File: src/rtl/instruction_fetch.sv
// Fetch stage: owns the PC, reads a synchronous memory, holds the word in IR
// and hands it to decode over IR_Valid/IR_Ready. Supports PC redirect and HALT.
//
// Ports:
//   Clk, Reset            clock, synchronous active-high reset
//   Mem_DOut              registered memory read data (valid the cycle after Address)
//   Mem_Address           memory address, always the PC register
//   Mem_Write_EN          active-low write enable, tied high (never writes)
//   PC_Load, PC_In        redirect strobe and target
//   IR_Ready              decode accepts IR this cycle
//   IR, IR_Valid, IR_PC   fetched word, valid flag, fetch address
//   Halted                HALT accepted, fetch stopped until redirect/reset

module instruction_fetch #(
  parameter int                       Data_WIDTH    = 16,
  parameter int                       Address_WIDTH = 8,
  parameter logic [Address_WIDTH-1:0] RESET_VECTOR  = '0,
  parameter logic [3:0]               HALT_OPCODE   = 4'h1
) (
  input  logic                     Clk,
  input  logic                     Reset,
  input  logic [Data_WIDTH-1:0]    Mem_DOut,
  output logic [Address_WIDTH-1:0] Mem_Address,
  output logic                     Mem_Write_EN,
  input  logic                     PC_Load,
  input  logic [Address_WIDTH-1:0] PC_In,
  input  logic                     IR_Ready,
  output logic [Data_WIDTH-1:0]    IR,
  output logic                     IR_Valid,
  output logic [Address_WIDTH-1:0] IR_PC,
  output logic                     Halted
);

  typedef enum logic [1:0] {
    S_FETCH,
    S_CAPTURE,
    S_VALID,
    S_HALT
  } state_t;

  state_t                   state, state_n;
  logic [Address_WIDTH-1:0] pc, pc_n;
  logic [Data_WIDTH-1:0]    ir_n;
  logic [Address_WIDTH-1:0] ir_pc_n;
  logic                     valid_n;
  logic                     halted_n;
  logic                     is_halt;

  assign Mem_Address  = pc;
  assign Mem_Write_EN = 1'b1;
  assign is_halt      = (IR[Data_WIDTH-1 -: 4] == HALT_OPCODE);

  always_ff @(posedge Clk) begin
    if (Reset) begin
      state    <= S_FETCH;
      pc       <= RESET_VECTOR;
      IR       <= '0;
      IR_PC    <= RESET_VECTOR;
      IR_Valid <= 1'b0;
      Halted   <= 1'b0;
    end else begin
      state    <= state_n;
      pc       <= pc_n;
      IR       <= ir_n;
      IR_PC    <= ir_pc_n;
      IR_Valid <= valid_n;
      Halted   <= halted_n;
    end
  end

  always_comb begin
    state_n  = state;
    pc_n     = pc;
    ir_n     = IR;
    ir_pc_n  = IR_PC;
    valid_n  = IR_Valid;
    halted_n = Halted;
    if (PC_Load) begin
      // Redirect drops whatever is in IR or in flight.
      pc_n     = PC_In;
      valid_n  = 1'b0;
      halted_n = 1'b0;
      state_n  = S_FETCH;
    end else begin
      unique case (state)
        S_FETCH: begin
          state_n = S_CAPTURE;
        end
        S_CAPTURE: begin
          ir_n    = Mem_DOut;
          ir_pc_n = pc;
          pc_n    = pc + 1'b1;
          valid_n = 1'b1;
          state_n = S_VALID;
        end
        S_VALID: begin
          if (IR_Ready) begin
            valid_n = 1'b0;
            if (is_halt) begin
              halted_n = 1'b1;
              state_n  = S_HALT;
            end else begin
              state_n = S_FETCH;
            end
          end
        end
        S_HALT: begin
          state_n = S_HALT;
        end
        default: begin
          state_n = S_FETCH;
        end
      endcase
    end
  end

endmodule

File: config.mk
export PLATFORM = ihp-sg13g2
export DESIGN_NAME = instruction_fetch
export DESIGN_NICKNAME = d
export VERILOG_FILES = /design/src/rtl/instruction_fetch.sv
export SDC_FILE = /design/constraint.sdc
export NUM_CORES = 1
export LEC_CHECK = 0
export ABC_AREA = 1
export BUFFER_PORTS_ARGS = -buffer_cell sg13g2_buf_1
export CORE_AREA = 20 20 105 108
export DETAILED_ROUTE_END_ITERATION = 12
export DIE_AREA = 0 0 125 128
export PLACE_DENSITY = 0.7
export SYNTH_ARGS = -nofsm -noshare
export SYNTH_HDL_FRONTEND = slang
export SYNTH_SLANG_ARGS = --single-unit
File: constraint.sdc
create_clock -name Clk -period 2.4 [get_ports Clk]
set_input_delay 0.12 -clock Clk [delete_from_list [all_inputs] [get_ports Clk]]
set_output_delay 0.12 -clock Clk [all_outputs]
set_load 0.01 [all_outputs]
; ---- After elaboration in Yosys (flattened, before gate mapping)
; Index checks and enable logic that the tools add are counted.
[word_totals]
output_inout_bits = 35
wordCells = 27
reg_bits = 36
[classes]
eq_ne = 5
bitwise_logic = 1
reduce_logical = 7
mux = 7
add_sub_neg = 1
[ops]
columns = op, count
row1 = two-way mux 8 bit, 2
row2 = "adder 8 x 1 -> 8 bit, second input constant", 1
row3 = case mux 2 bit (4 select lines), 1
row4 = "equality test 2 bit, second input constant", 2
row5 = "equality test 4 x 1 -> 1 bit, second input constant", 1
row6 = two-way mux 2 bit, 2
row7 = AND reduction 2 bit, 2
row8 = nonzero test 2 bit, 2
row9 = AND reduction 3 bit, 1
row10 = "equality test 2 x 1 -> 1 bit, second input constant", 1
row11 = logical NOT 2 bit, 1
row12 = "inequality test 2 bit, second input constant", 1
row13 = case mux 1 bit (2 select lines), 1
row14 = OR reduction 2 bit, 1
row15 = two-way mux 1 bit, 1
row16 = inverter 1 bit, 1

; ---- Depth between registers and ports, before layout
; Gate-level depths: netlist (run 1).
[depth]
word_depth = 4
depth_mapped = 7
ltp_nobuf = 7

; ---- Worst setup path after synthesis (run 1)
; No wires, ideal clock.
[synth_timing]
path_type = register to register
from = register pc[2], in the netlist Mem_Address[2]
to = register pc[6], in the netlist Mem_Address[6]
stages_incl_launch_ff = 7
setup_ns = 0.124
path_slack_ns = 1.526
t_required_ns = 2.276
arrival_time_ns = 0.750
path_buffers = 0
cell_sequence = dfrbpq_1 -> inv_1 -> nor3_2 -> nand3_1 -> nand2_1 -> nand3_1 -> a21oi_1
[synth_between]
elab_chain_len = 3
[synth_rtl]
columns = item, line
row1 = from (decl), 42  ; logic [Address_WIDTH-1:0] pc, pc_n;
row2 = from (signal assigned), 63  ; pc <= pc_n;
row3 = adder 8 x 1 -> 8 bit, 92  ; pc_n = pc + 1'b1;
row4 = two-way mux 8 bit, 85  ; unique case (state)
row5 = two-way mux 8 bit, 78  ; if (PC_Load) begin
; No other way between the ends. The select of a mux whose other input is x is not followed.
; A chain may end at the register's enable or synchronous reset.

; ---- Worst setup path after layout (run 1)
[layout_timing]
from = register state[0]
to = register IR[9]
[layout_between]
elab_chain_len = 2
[layout_rtl]
columns = item, line
row1 = from (decl), 41  ; state_t state, state_n;
row2 = from (signal assigned), 62  ; state <= state_n;
row3 = equality test 2 x 1 -> 1 bit, 85
row4 = AND reduction 2 bit (no source line), --
row5 = to (signal assigned), 64  ; IR <= ir_n;
row6 = to (decl), 28  ; output logic [Data_WIDTH-1:0] IR,
; No other way between the ends.

==> results of run 1 <==
-- Yosys cell counts, types with 3 or more instances --
cell type,n
a21oi_1,38
nand2_1,5
o21ai_1,26
buf_2,4
inv_1,32
nor2_1,5
dfrbpq_1,36
buf_1,3
a22oi_1,5
nand3_1,4
nor3_1,5
-- state kept, by name, indices dropped and copies added, names as in the netlist --
register	count
IR	16
IR_PC	8
Mem_Address	8
state	2
Halted	1
IR_Valid	1
-- cell families after synthesis --
family / Yosys count / synth area share, %
AO/OA/AOI/OAI: 70 / 21.5
flip-flops: 36 / 58.5
other: 1 / 0.241
buffers and inverters: 43 / 9.69
XOR/XNOR: 1 / 0.481
AND/OR/NAND/NOR: 31 / 9.57
-- through the flow --
| stage | setup WS (ns) | hold WS, ns |
|---|---|---|
| detailed placement | 1.21 | 0.278 |
| CTS | 1.19 | 0.0884 |
| global route | 1.08 | 0.0860 |
| finish | 1.19 | 0.0961 |
| floorplan | 1.53 | 0.259 |
| global placement | 1.27 | 0.273 |
-- cell type report --
cell class                      count  share of cell area [%]
Multi-Input combinational cell    102                    24.7
Sequential cell                    36                    45.7
Inverter                           33                    4.70
Timing Repair Buffer               75                    14.1
Clock inverter                      4                   0.564
Tie cell                           37                    6.95
Clock buffer                        9                    3.38
-- worst max-delay path by stage --
stage / to / slack [ns] / depth (start not counted)
after floorplan: Mem_Address[6] / 1.53 / 6
after global placement: IR[9] / 1.27 / 8
after detailed placement: IR[3] / 1.21 / 8
after CTS: IR[9] / 1.19 / 8
after global routing: IR[2] / 1.08 / 8
final: IR[9] / 1.19 / 8
-- layer usage --
metal / GRT usage (%) / wire length [um] / share of wire [%]
Metal2: 13.7 / 3130 / 51
Metal3: 8.94 / 2990 / 48
Metal4: 0 / 52 / 0.84
Metal5: 0 / 0 / 0
-- power by group through the flow --
| stage | clock, uW | sequential [uW] | combinational, uW |
|---|---|---|---|
| 5_1_grt | 317 | 863 | 104 |
| 4_1_cts | 293 | 862 | 92.0 |
| 6_report | 282 | 862 | 91.0 |
| 3_5_place_dp | 0 | 871 | 91.5 |
| 2_1_floorplan | 0 | 875 | 48.8 |
| 3_3_place_gp | 0 | 870 | 90.1 |
-- worst min-delay path, cell delays in order --
cell and delay (ns):
buf_1 0.05, o21ai_1 0.08, a21oi_1 0.03
==> impl_metrics.toml, run 1 <==
[setup_path]
cpPeakStageDelay_ns = 0.21
path_buf_inv = 4
crit_path_frequent_cell = "buf_1"
crit_family = "buffers and inverters"
worstPathArrival_ns = 1.31
crit_start = "state[0]"
r2r_cells = 8
path_max_fanout = 8
regToRegEndpoint = "IR[9]"
crit_chain = "inv_1 -> nor2_2 -> nand2_2 -> buf_1 -> buf_1 -> buf_1 -> o21ai_1 -> a21oi_1"
end_kind = "register"
crit_type = "reg -> reg"
r2r_slack_ns = 1.19
cpMaxStageDelayCell = "dfrbpq_1"
cp.required_ns = 2.50
r2r_start = "state[0]"
start_kind = "register"

[finish]
layout.nets = 322
multi_input_area_um2 = 953
layout-drive-gt1-share_pct = 4.73
fillerInstances = 434
ff_latch_area_um2 = 1760
diodes = 0
syn2layout_area_growth_pct = 28.1
layout_commonest_cell = "buf_1"
layout.core_utilization_pct = 55.0
finalNonFillerCells = 296
final_area_um2 = 3860
mostFrequentLayoutCells = "buf_1 (75), a21oi_1 (38), tiehi (37)"

[clocking]
tritoncts = "built"
ctsLongestPathBuffers = 2
worstSkewPairLatency_ns = 0.22
cts_inserted_buffers = 9
clkSinkCount = 36
htree_levels = 3
cts_root_buffer = "buf_4"
cts_resized = 0
cts_hold_buf = 0
path_clk_slew_ns = 0.04
cts_setup_buffers = 0

[synthesis]
synth_top_cell_area_share_pct = 58.5
synth_area_um2 = 3020
ys.flop_type = "dfrbpq_1"
ys_top_cells_by_area = "dfrbpq_1 (58%), a21oi_1 (11%), o21ai_1 (7.8%)"
synthCells = 182
ys_warn_count = 1
ys_types = 25
ys_ff_latch = 36
seq_area_frac_synth_pct = 58.5
yosys.area.top_type = "dfrbpq_1"
synth.avg_cell_area_um2 = 16.6

[timing]
slew_headroom_pct = 87.5
final_max_slew_viol_count = 0
setup_viol = 0
rsz0062_at_grt = "false"
max_freq_mhz = 828
skew_ns = 0.00227
fin_crit_sh_pct = 50.3
drv_fanout = 0
min_period_ns = 1.21
worstMarginPinSlew_ns = 0.314
hold_viol = 0
setup_tns_ns = 0

[drt]
route.detailed.drc = 0
wl_per_cell_um = 20.8
ant_nets = 0
totalWireLength_mm = 6.17
vias_per_cell = 4.87
dr.first_iter.drc_count = 54
firstDrtPassIters = 6
via_count = 1441

[global_routing]
grt_max_degree = 9
grt_antenna_before_repair = 0
grt_use_total_pct = 5.50
grt_pass1_wl_mm = 9.36
first_global_vias = 1479
overflow = 0

[power_and_ir_drop]
ir_worst_vdd_uv = 2370
total_power_uw = 1240
pwr-share-seq_pct = 69.8
switching_share_pct = 17.1
combPwrFrac_pct = 7.4
p_sw_uw = 212
power_frac_clock_pct = 22.9
power.internal_uw = 1020
leakage_uw = 0.205
power_density_nw_per_um2 = 320

[min_path]
hold_path_class = "in -> reg"
hold_path_startpoint = "Mem_DOut[0]"
hold_depth = 3
whs_endpoint = "IR[0]"

[die]
start_util_pct = 42.9
tapCellCount = 0
coreArea_um2 = 7030
fp.dieArea_um2 = 16000
num_rows = 22
num_io_pins = 63
chipWidth_um = 125
die_y_um = 128

[placed_design]
placed_area_um2 = 3710
dp_cells = 283
port_buffers = 61
place_congestion = 0.525
hpwl_mm = 5.02

[run_status]
status = "completed"

[run]
max-cap-violations = 0
Note: power is estimated with default switching activity, not from simulation.
==> inputs of run 2 (changes only) <==
==> config.mk (replaced) <==
export PLATFORM = ihp-sg13g2
export DESIGN_NAME = instruction_fetch
export DESIGN_NICKNAME = d
export VERILOG_FILES = /design/src/rtl/instruction_fetch.sv
export SDC_FILE = /design/constraint.sdc
export NUM_CORES = 1
export LEC_CHECK = 0
export ABC_AREA = 0
export BUFFER_PORTS_ARGS = -buffer_cell sg13g2_buf_1
export CORE_AREA = 20 20 108 111
export DETAILED_ROUTE_END_ITERATION = 12
export DIE_AREA = 0 0 128 131
export PLACE_DENSITY = 0.71
export SYNTH_ARGS = -nofsm -noshare
export SYNTH_HDL_FRONTEND = slang
export SYNTH_SLANG_ARGS = --single-unit
==> constraint.sdc (replaced) <==
create_clock -name Clk -period 1 [get_ports Clk]
set_input_delay 0.05 -clock Clk [delete_from_list [all_inputs] [get_ports Clk]]
set_output_delay 0.05 -clock Clk [all_outputs]
set_load 0.01 [all_outputs]
==> run 2 against run 1 <==
Against the previous run: synthesized cell count is 0.55% higher; core utilization is 4.8 points higher; non-clock buffer count is 31 higher; cell area is 18% higher; critical path type unchanged; highest routed layer unchanged; clock-buffer cell count stayed put; synthesized area is 7.6% higher; cell count is 11% higher; maximum frequency is 29% higher.
==> impl_metrics.toml, run 2 <==
[run_status]
status = "completed"

[die]
num_rows = 23
start_util_pct = 42.5
coreArea_um2 = 7640
chipWidth_um = 128
tapCellCount = 0
num_io_pins = 63
die_y_um = 131
fp.dieArea_um2 = 16800

[power_and_ir_drop]
power_density_nw_per_um2 = 655
leakage_uw = 0.215
ir_worst_vdd_uv = 4160
power_frac_clock_pct = 22.9
combPwrFrac_pct = 9.3
switching_share_pct = 17.1
pwr-share-seq_pct = 67.9
power.internal_uw = 2480
p_sw_uw = 512

[finish]
syn2layout_area_growth_pct = 40.7
diodes = 0
layout-drive-gt1-share_pct = 18.5
final_area_um2 = 4560
fillerInstances = 416
mostFrequentLayoutCells = "buf_1 (81), tiehi (37), dfrbpq_1 (35), nand2_1 (35), nand2_2 (21)"
top_register = "IR"
largest_register_ffs = 16
layout.nets = 355
layout_commonest_cell = "buf_1"

[timing]
worstMarginPinSlew_ns = 0.256
skew_ns = 0.00314
setup_viol = 0
hold_viol = 0
fin_crit_sh_pct = 94.0
final_max_slew_viol_count = 0
drv_fanout = 0
rsz0062_at_grt = "true"
fin_hold_ws_ns = 0.0188
min_period_ns = 0.940
max_freq_mhz = 1060
fin_ws_ns = 0.0601
slew_headroom_pct = 89.8
setup_tns_ns = 0

[drt]
top_layer_used = "Metal4"
wl_per_cell_um = 20.6
dr_wl_metal3_mm = 2.74
vias_per_cell = 4.71
route.detailed.drc = 0
metal2_length_mm = 3.96
firstDrtPassIters = 4
ant_nets = 0
via_count = 1549
wl_metal4_um = 85
totalWireLength_mm = 6.79
dr.first_iter.drc_count = 70

[setup_path]
cpPeakStageDelay_ns = 0.20
r2r_cells = 6
regToRegEndpoint = "IR[4]"
start_kind = "register"
crit_chain = "nand2b_2 -> nor2_2 -> buf_8 -> buf_2 -> nand2_2 -> a21oi_2"
cp.required_ns = 1.10
r2r_start = "state[1]"
r2r_slack_ns = 0.06
crit_type = "reg -> reg"
end_kind = "register"
cpMaxStageDelayCell = "dfrbpq_1"
worstPathArrival_ns = 1.04
path_max_fanout = 8

[global_routing]
overflow = 0
grt_max_degree = 9
first_global_vias = 1632
grt_antenna_before_repair = 0
grt_use_total_pct = 5.86
grt_pass1_wl_mm = 10.6

[synthesis]
synthCells = 183
ys_warn_count = 1
ys_top_cells_by_area = "dfrbpq_1 (54%), a21oi_2 (8.9%), nand2_1 (7.8%)"
synth.avg_cell_area_um2 = 17.7
yosys.area.top_type = "dfrbpq_1"
ys_types = 28
yosysMostFrequentCell = "dfrbpq_1"
ys.flop_type = "dfrbpq_1"
synth_area_um2 = 3240
synth_top_cell_area_share_pct = 54.4
seq_area_frac_synth_pct = 54.4
ys_ff_latch = 36
yosys-top-cells-count = "dfrbpq_1 (36), nand2_1 (35), nand2_2 (21)"

[placed_design]
place_congestion = 0.512
hpwl_mm = 5.34
dp_slack_ns = 0.0344
placed_area_um2 = 4070
port_buffers = 61

[clocking]
ctsLongestPathBuffers = 2
cts_root_buffer = "buf_4"
cts_inserted_buffers = 9
htree_levels = 3
worstSkewPairLatency_ns = 0.22
tritoncts = "built"
clkSinkCount = 36
path_clk_slew_ns = 0.04

[min_path]
hold_path_startpoint = "PC_In[6]"
hold_depth = 3
hold_path_class = "in -> reg"
whs_endpoint = "Mem_Address[6]"

[run]
max-cap-violations = 0
## run 2: logic make-up after synthesis
| family | count (synthesis) | share of synthesized area (%) |
|---|---|---|
| flops | 36 | 54.4 |
| simple gates | 74 | 21.0 |
| xor+xnor | 5 | 2.24 |
| compound gates | 48 | 16.9 |
| other cells | 1 | 0.224 |
| buf+inv | 19 | 5.20 |
## run 2: worst max-delay path: cells and delay by family, from the launching register on
kind / cells / cell delay (ns)
buffers and inverters: 2 / 0.22
AND/OR/NAND/NOR: 3 / 0.34
flip-flops: 1 / 0.20
AO/OA/AOI/OAI: 1 / 0.05
## run 2: worst max-delay path by stage
stage                         from       end  slack [ns]  cells past startpoint
after floorplan           state[1]  IR_PC[6]        0.14                      5
after global placement    state[0]  IR_PC[2]        0.07                      5
after detailed placement  state[0]  IR_PC[7]        0.03                      5
after CTS                 state[0]  IR_PC[7]        0.02                      5
after global routing      state[1]     IR[3]      0.0003                      6
final                     state[1]     IR[4]        0.06                      6
## run 2: what timing repair did
item	in CTS	in global routing
endpoints found under the hold margin	19	0
hold buffers	19	0
endpoints found under the setup margin	0	20
gates resized for setup	0	3
setup buffers	0	3
## run 2: area by class of cell
type / count / area (um^2) / share of cell area, %
clock buffer: 9 / 131 / 2.86
clock inverter: 4 / 21.8 / 0.477
inverter: 10 / 54.4 / 1.19
multi-input combinational: 127 / 1310 / 28.7
sequential: 36 / 1770 / 38.7
tie: 37 / 269 / 5.88
timing repair buffer: 106 / 1010 / 22.1
## run 2: per-stage QoR
stage | std cells | power (uW) | utilization (%)
after floorplan | 219 | 2180 | -
after global placement | 294 | 2280 | 53.3
after detailed placement | 294 | 2280 | 53.3
after CTS | 326 | 3010 | 59.3
after global routing | 329 | 3100 | 59.8
final | 329 | 2990 | 59.8
## run 2: metal layers
metal	global-route usage, %	up-vias
Metal1	-	888
Metal2	16.0	650
Metal3	8.23	11
Metal4	0	0
Metal5	0	-
## run 2: power by group through the flow
stage               Clock [uW]  Combinational (uW)  Sequential, uW
floorplan                    0                 118            2060
global placement             0                 228            2050
detailed placement           0                 229            2050
CTS                        703                 276            2030
global route               765                 309            2030
finish                     683                 278            2030
==> inputs of run 3 (changes only) <==
--- a/config.mk
+++ b/config.mk
@@ -7,10 +7,12 @@
 export LEC_CHECK = 0
 export ABC_AREA = 0
 export BUFFER_PORTS_ARGS = -buffer_cell sg13g2_buf_1
+export CAP_MARGIN = 20
 export CORE_AREA = 20 20 108 111
 export DETAILED_ROUTE_END_ITERATION = 12
 export DIE_AREA = 0 0 128 131
-export PLACE_DENSITY = 0.71
+export HOLD_SLACK_MARGIN = 0.1
+export PLACE_DENSITY = 0.69
 export SYNTH_ARGS = -nofsm -noshare
 export SYNTH_HDL_FRONTEND = slang
 export SYNTH_SLANG_ARGS = --single-unit
==> constraint.sdc (replaced) <==
create_clock -name Clk -period 1.1 [get_ports Clk]
set_input_delay 0.055 -clock Clk [delete_from_list [all_inputs] [get_ports Clk]]
set_output_delay 0.055 -clock Clk [all_outputs]
set_load 0.01 [all_outputs]
==> run 3 against run 2 <==
Against the previous run: hold slack gained 0.083 ns; maximum frequency shrank 8.0%; clock power shrank 10%; first-iteration DRC count grew 7.1%; non-clock buffer count grew 5.
==> impl_metrics.toml, run 3 (synthesized netlist as in run 2, its figures left out) <==
[die]
fp.dieArea_um2 = 16800
start_util_pct = 42.5
num_io_pins = 63
die_y_um = 131
chipWidth_um = 128
num_rows = 23
tapCellCount = 0
coreArea_um2 = 7640

[timing]
skew_ns = 0.00188
max_freq_mhz = 979
drv_fanout = 0
setup_tns_ns = 0
setup_viol = 0
worstMarginPinSlew_ns = 0.252
fin_crit_sh_pct = 92.8
final_max_slew_viol_count = 0
hold_viol = 0
fin_ws_ns = 0.0788
rsz0062_at_grt = "false"
slew_headroom_pct = 89.9
min_period_ns = 1.02

[finish]
top_register = "IR"
syn2layout_area_growth_pct = 43.4
diodes = 0
fillerInstances = 422
layout.nets = 360
layout_commonest_cell = "buf_1"
layout-drive-gt1-share_pct = 17.1
mostFrequentLayoutCells = "buf_1 (76), tiehi (37), dfrbpq_1 (36)"
largest_register_ffs = 16

[clocking]
clkSinkCount = 36
cts_inserted_buffers = 9
cts_setup_buffers = 0
htree_levels = 3
path_clk_slew_ns = 0.04
tritoncts = "built"
cts_root_buffer = "buf_4"
ctsLongestPathBuffers = 2
worstSkewPairLatency_ns = 0.23

[setup_path]
cp.required_ns = 1.20
crit_chain = "nor2b_2 -> nand2_2 -> buf_1 -> nand2_1 -> a21oi_2"
cpMaxStageDelayCell = "dfrbpq_1"
worstPathArrival_ns = 1.12
cpPeakStageDelay_ns = 0.22
path_max_fanout = 8
start_kind = "register"
end_kind = "register"
crit_type = "reg -> reg"

[global_routing]
grt_pass1_wl_mm = 10.8
first_global_vias = 1672
grt_use_total_pct = 5.94
grt_antenna_before_repair = 0
grt_max_degree = 9
overflow = 0

[placed_design]
hpwl_mm = 5.30
place_congestion = 0.505
dp_slack_ns = 0.0707
port_buffers = 61

[drt]
wl_metal4_um = 64
metal2_length_mm = 4.10
via_count = 1609
firstDrtPassIters = 4
dr_wl_metal3_mm = 2.86
vias_per_cell = 4.82
wl_per_cell_um = 21.0
route.detailed.drc = 0
ant_nets = 0
dr.first_iter.drc_count = 75
totalWireLength_mm = 7.02

[run]
max-cap-violations = 0

[power_and_ir_drop]
leakage_uw = 0.209
power_density_nw_per_um2 = 586
ir_worst_vdd_uv = 5640

[min_path]
hold_path_class = "in -> reg"

[run_status]
status = "completed"
==> run 3: final timing paths <==
| check | end | startpoint | cells past startpoint | slack [ns] |
|---|---|---|---|---|
| max | IR_PC[2] | state[0] | 5 | 0.08 |
| min | Mem_Address[2] | Reset | 4 | 0.10 |
| max reg2reg | IR_PC[2] | state[0] | 5 | 0.08 |
| min reg2reg | Halted | Halted | 2 | 0.29 |
==> run 3: repair_timing <==
action	in CTS	in global routing
gates resized for setup	0	0
hold endpoints to repair	27	0
hold buffers	31	0
==> run 3: layout make-up <==
| cell class | count | area (um^2) | area share (%) |
|---|---|---|---|
| Multi-Input combinational cell | 127 | 1300 | 28.0 |
| Timing Repair Buffer | 111 | 1110 | 23.8 |
| Sequential cell | 36 | 1760 | 37.9 |
| Clock inverter | 4 | 21.8 | 0.468 |
| Inverter | 10 | 54.4 | 1.17 |
| Tie cell | 37 | 269 | 5.77 |
| Clock buffer | 9 | 131 | 2.81 |
==> run 3: report_power, final <==
group | switching [uW] | internal (uW)
logic | 132 | 132
registers | 24.7 | 1820
clock network | 303 | 310
==> run 3: metal layers <==
metal | GRT usage, % | up-vias | part of all wire, %
Metal2 | 16.2 | 690 | 58
Metal5 | 0 | - | 0
Metal4 | 0 | 0 | 0.91
Metal1 | - | 901 | -
Metal3 | 8.38 | 18 | 41
==> run 3: stage by stage <==
| stage | total power (uW) | area [um^2] | instances | util (%) | hold slack (ns) |
|---|---|---|---|---|---|
| global placement | 2060 | 3990 | 290 | 52.3 | 0.222 |
| CTS | 2740 | 4650 | 334 | 60.9 | 0.104 |
| floorplan | 1980 | 3510 | 219 | - | 0.139 |
| detailed placement | 2060 | 3990 | 290 | 52.3 | 0.226 |
| global route | 2830 | 4650 | 334 | 60.9 | 0.119 |
| finish | 2720 | 4650 | 334 | 60.9 | 0.102 |
==> run 3: worst max-delay path: cells and delay by family (launching register included) <==
family	cells	cell delay [ns]
buffers and inverters	1	0.17
and+or+nand+nor	3	0.44
AOI/OAI and AO/OA	1	0.06
DFF	1	0.22
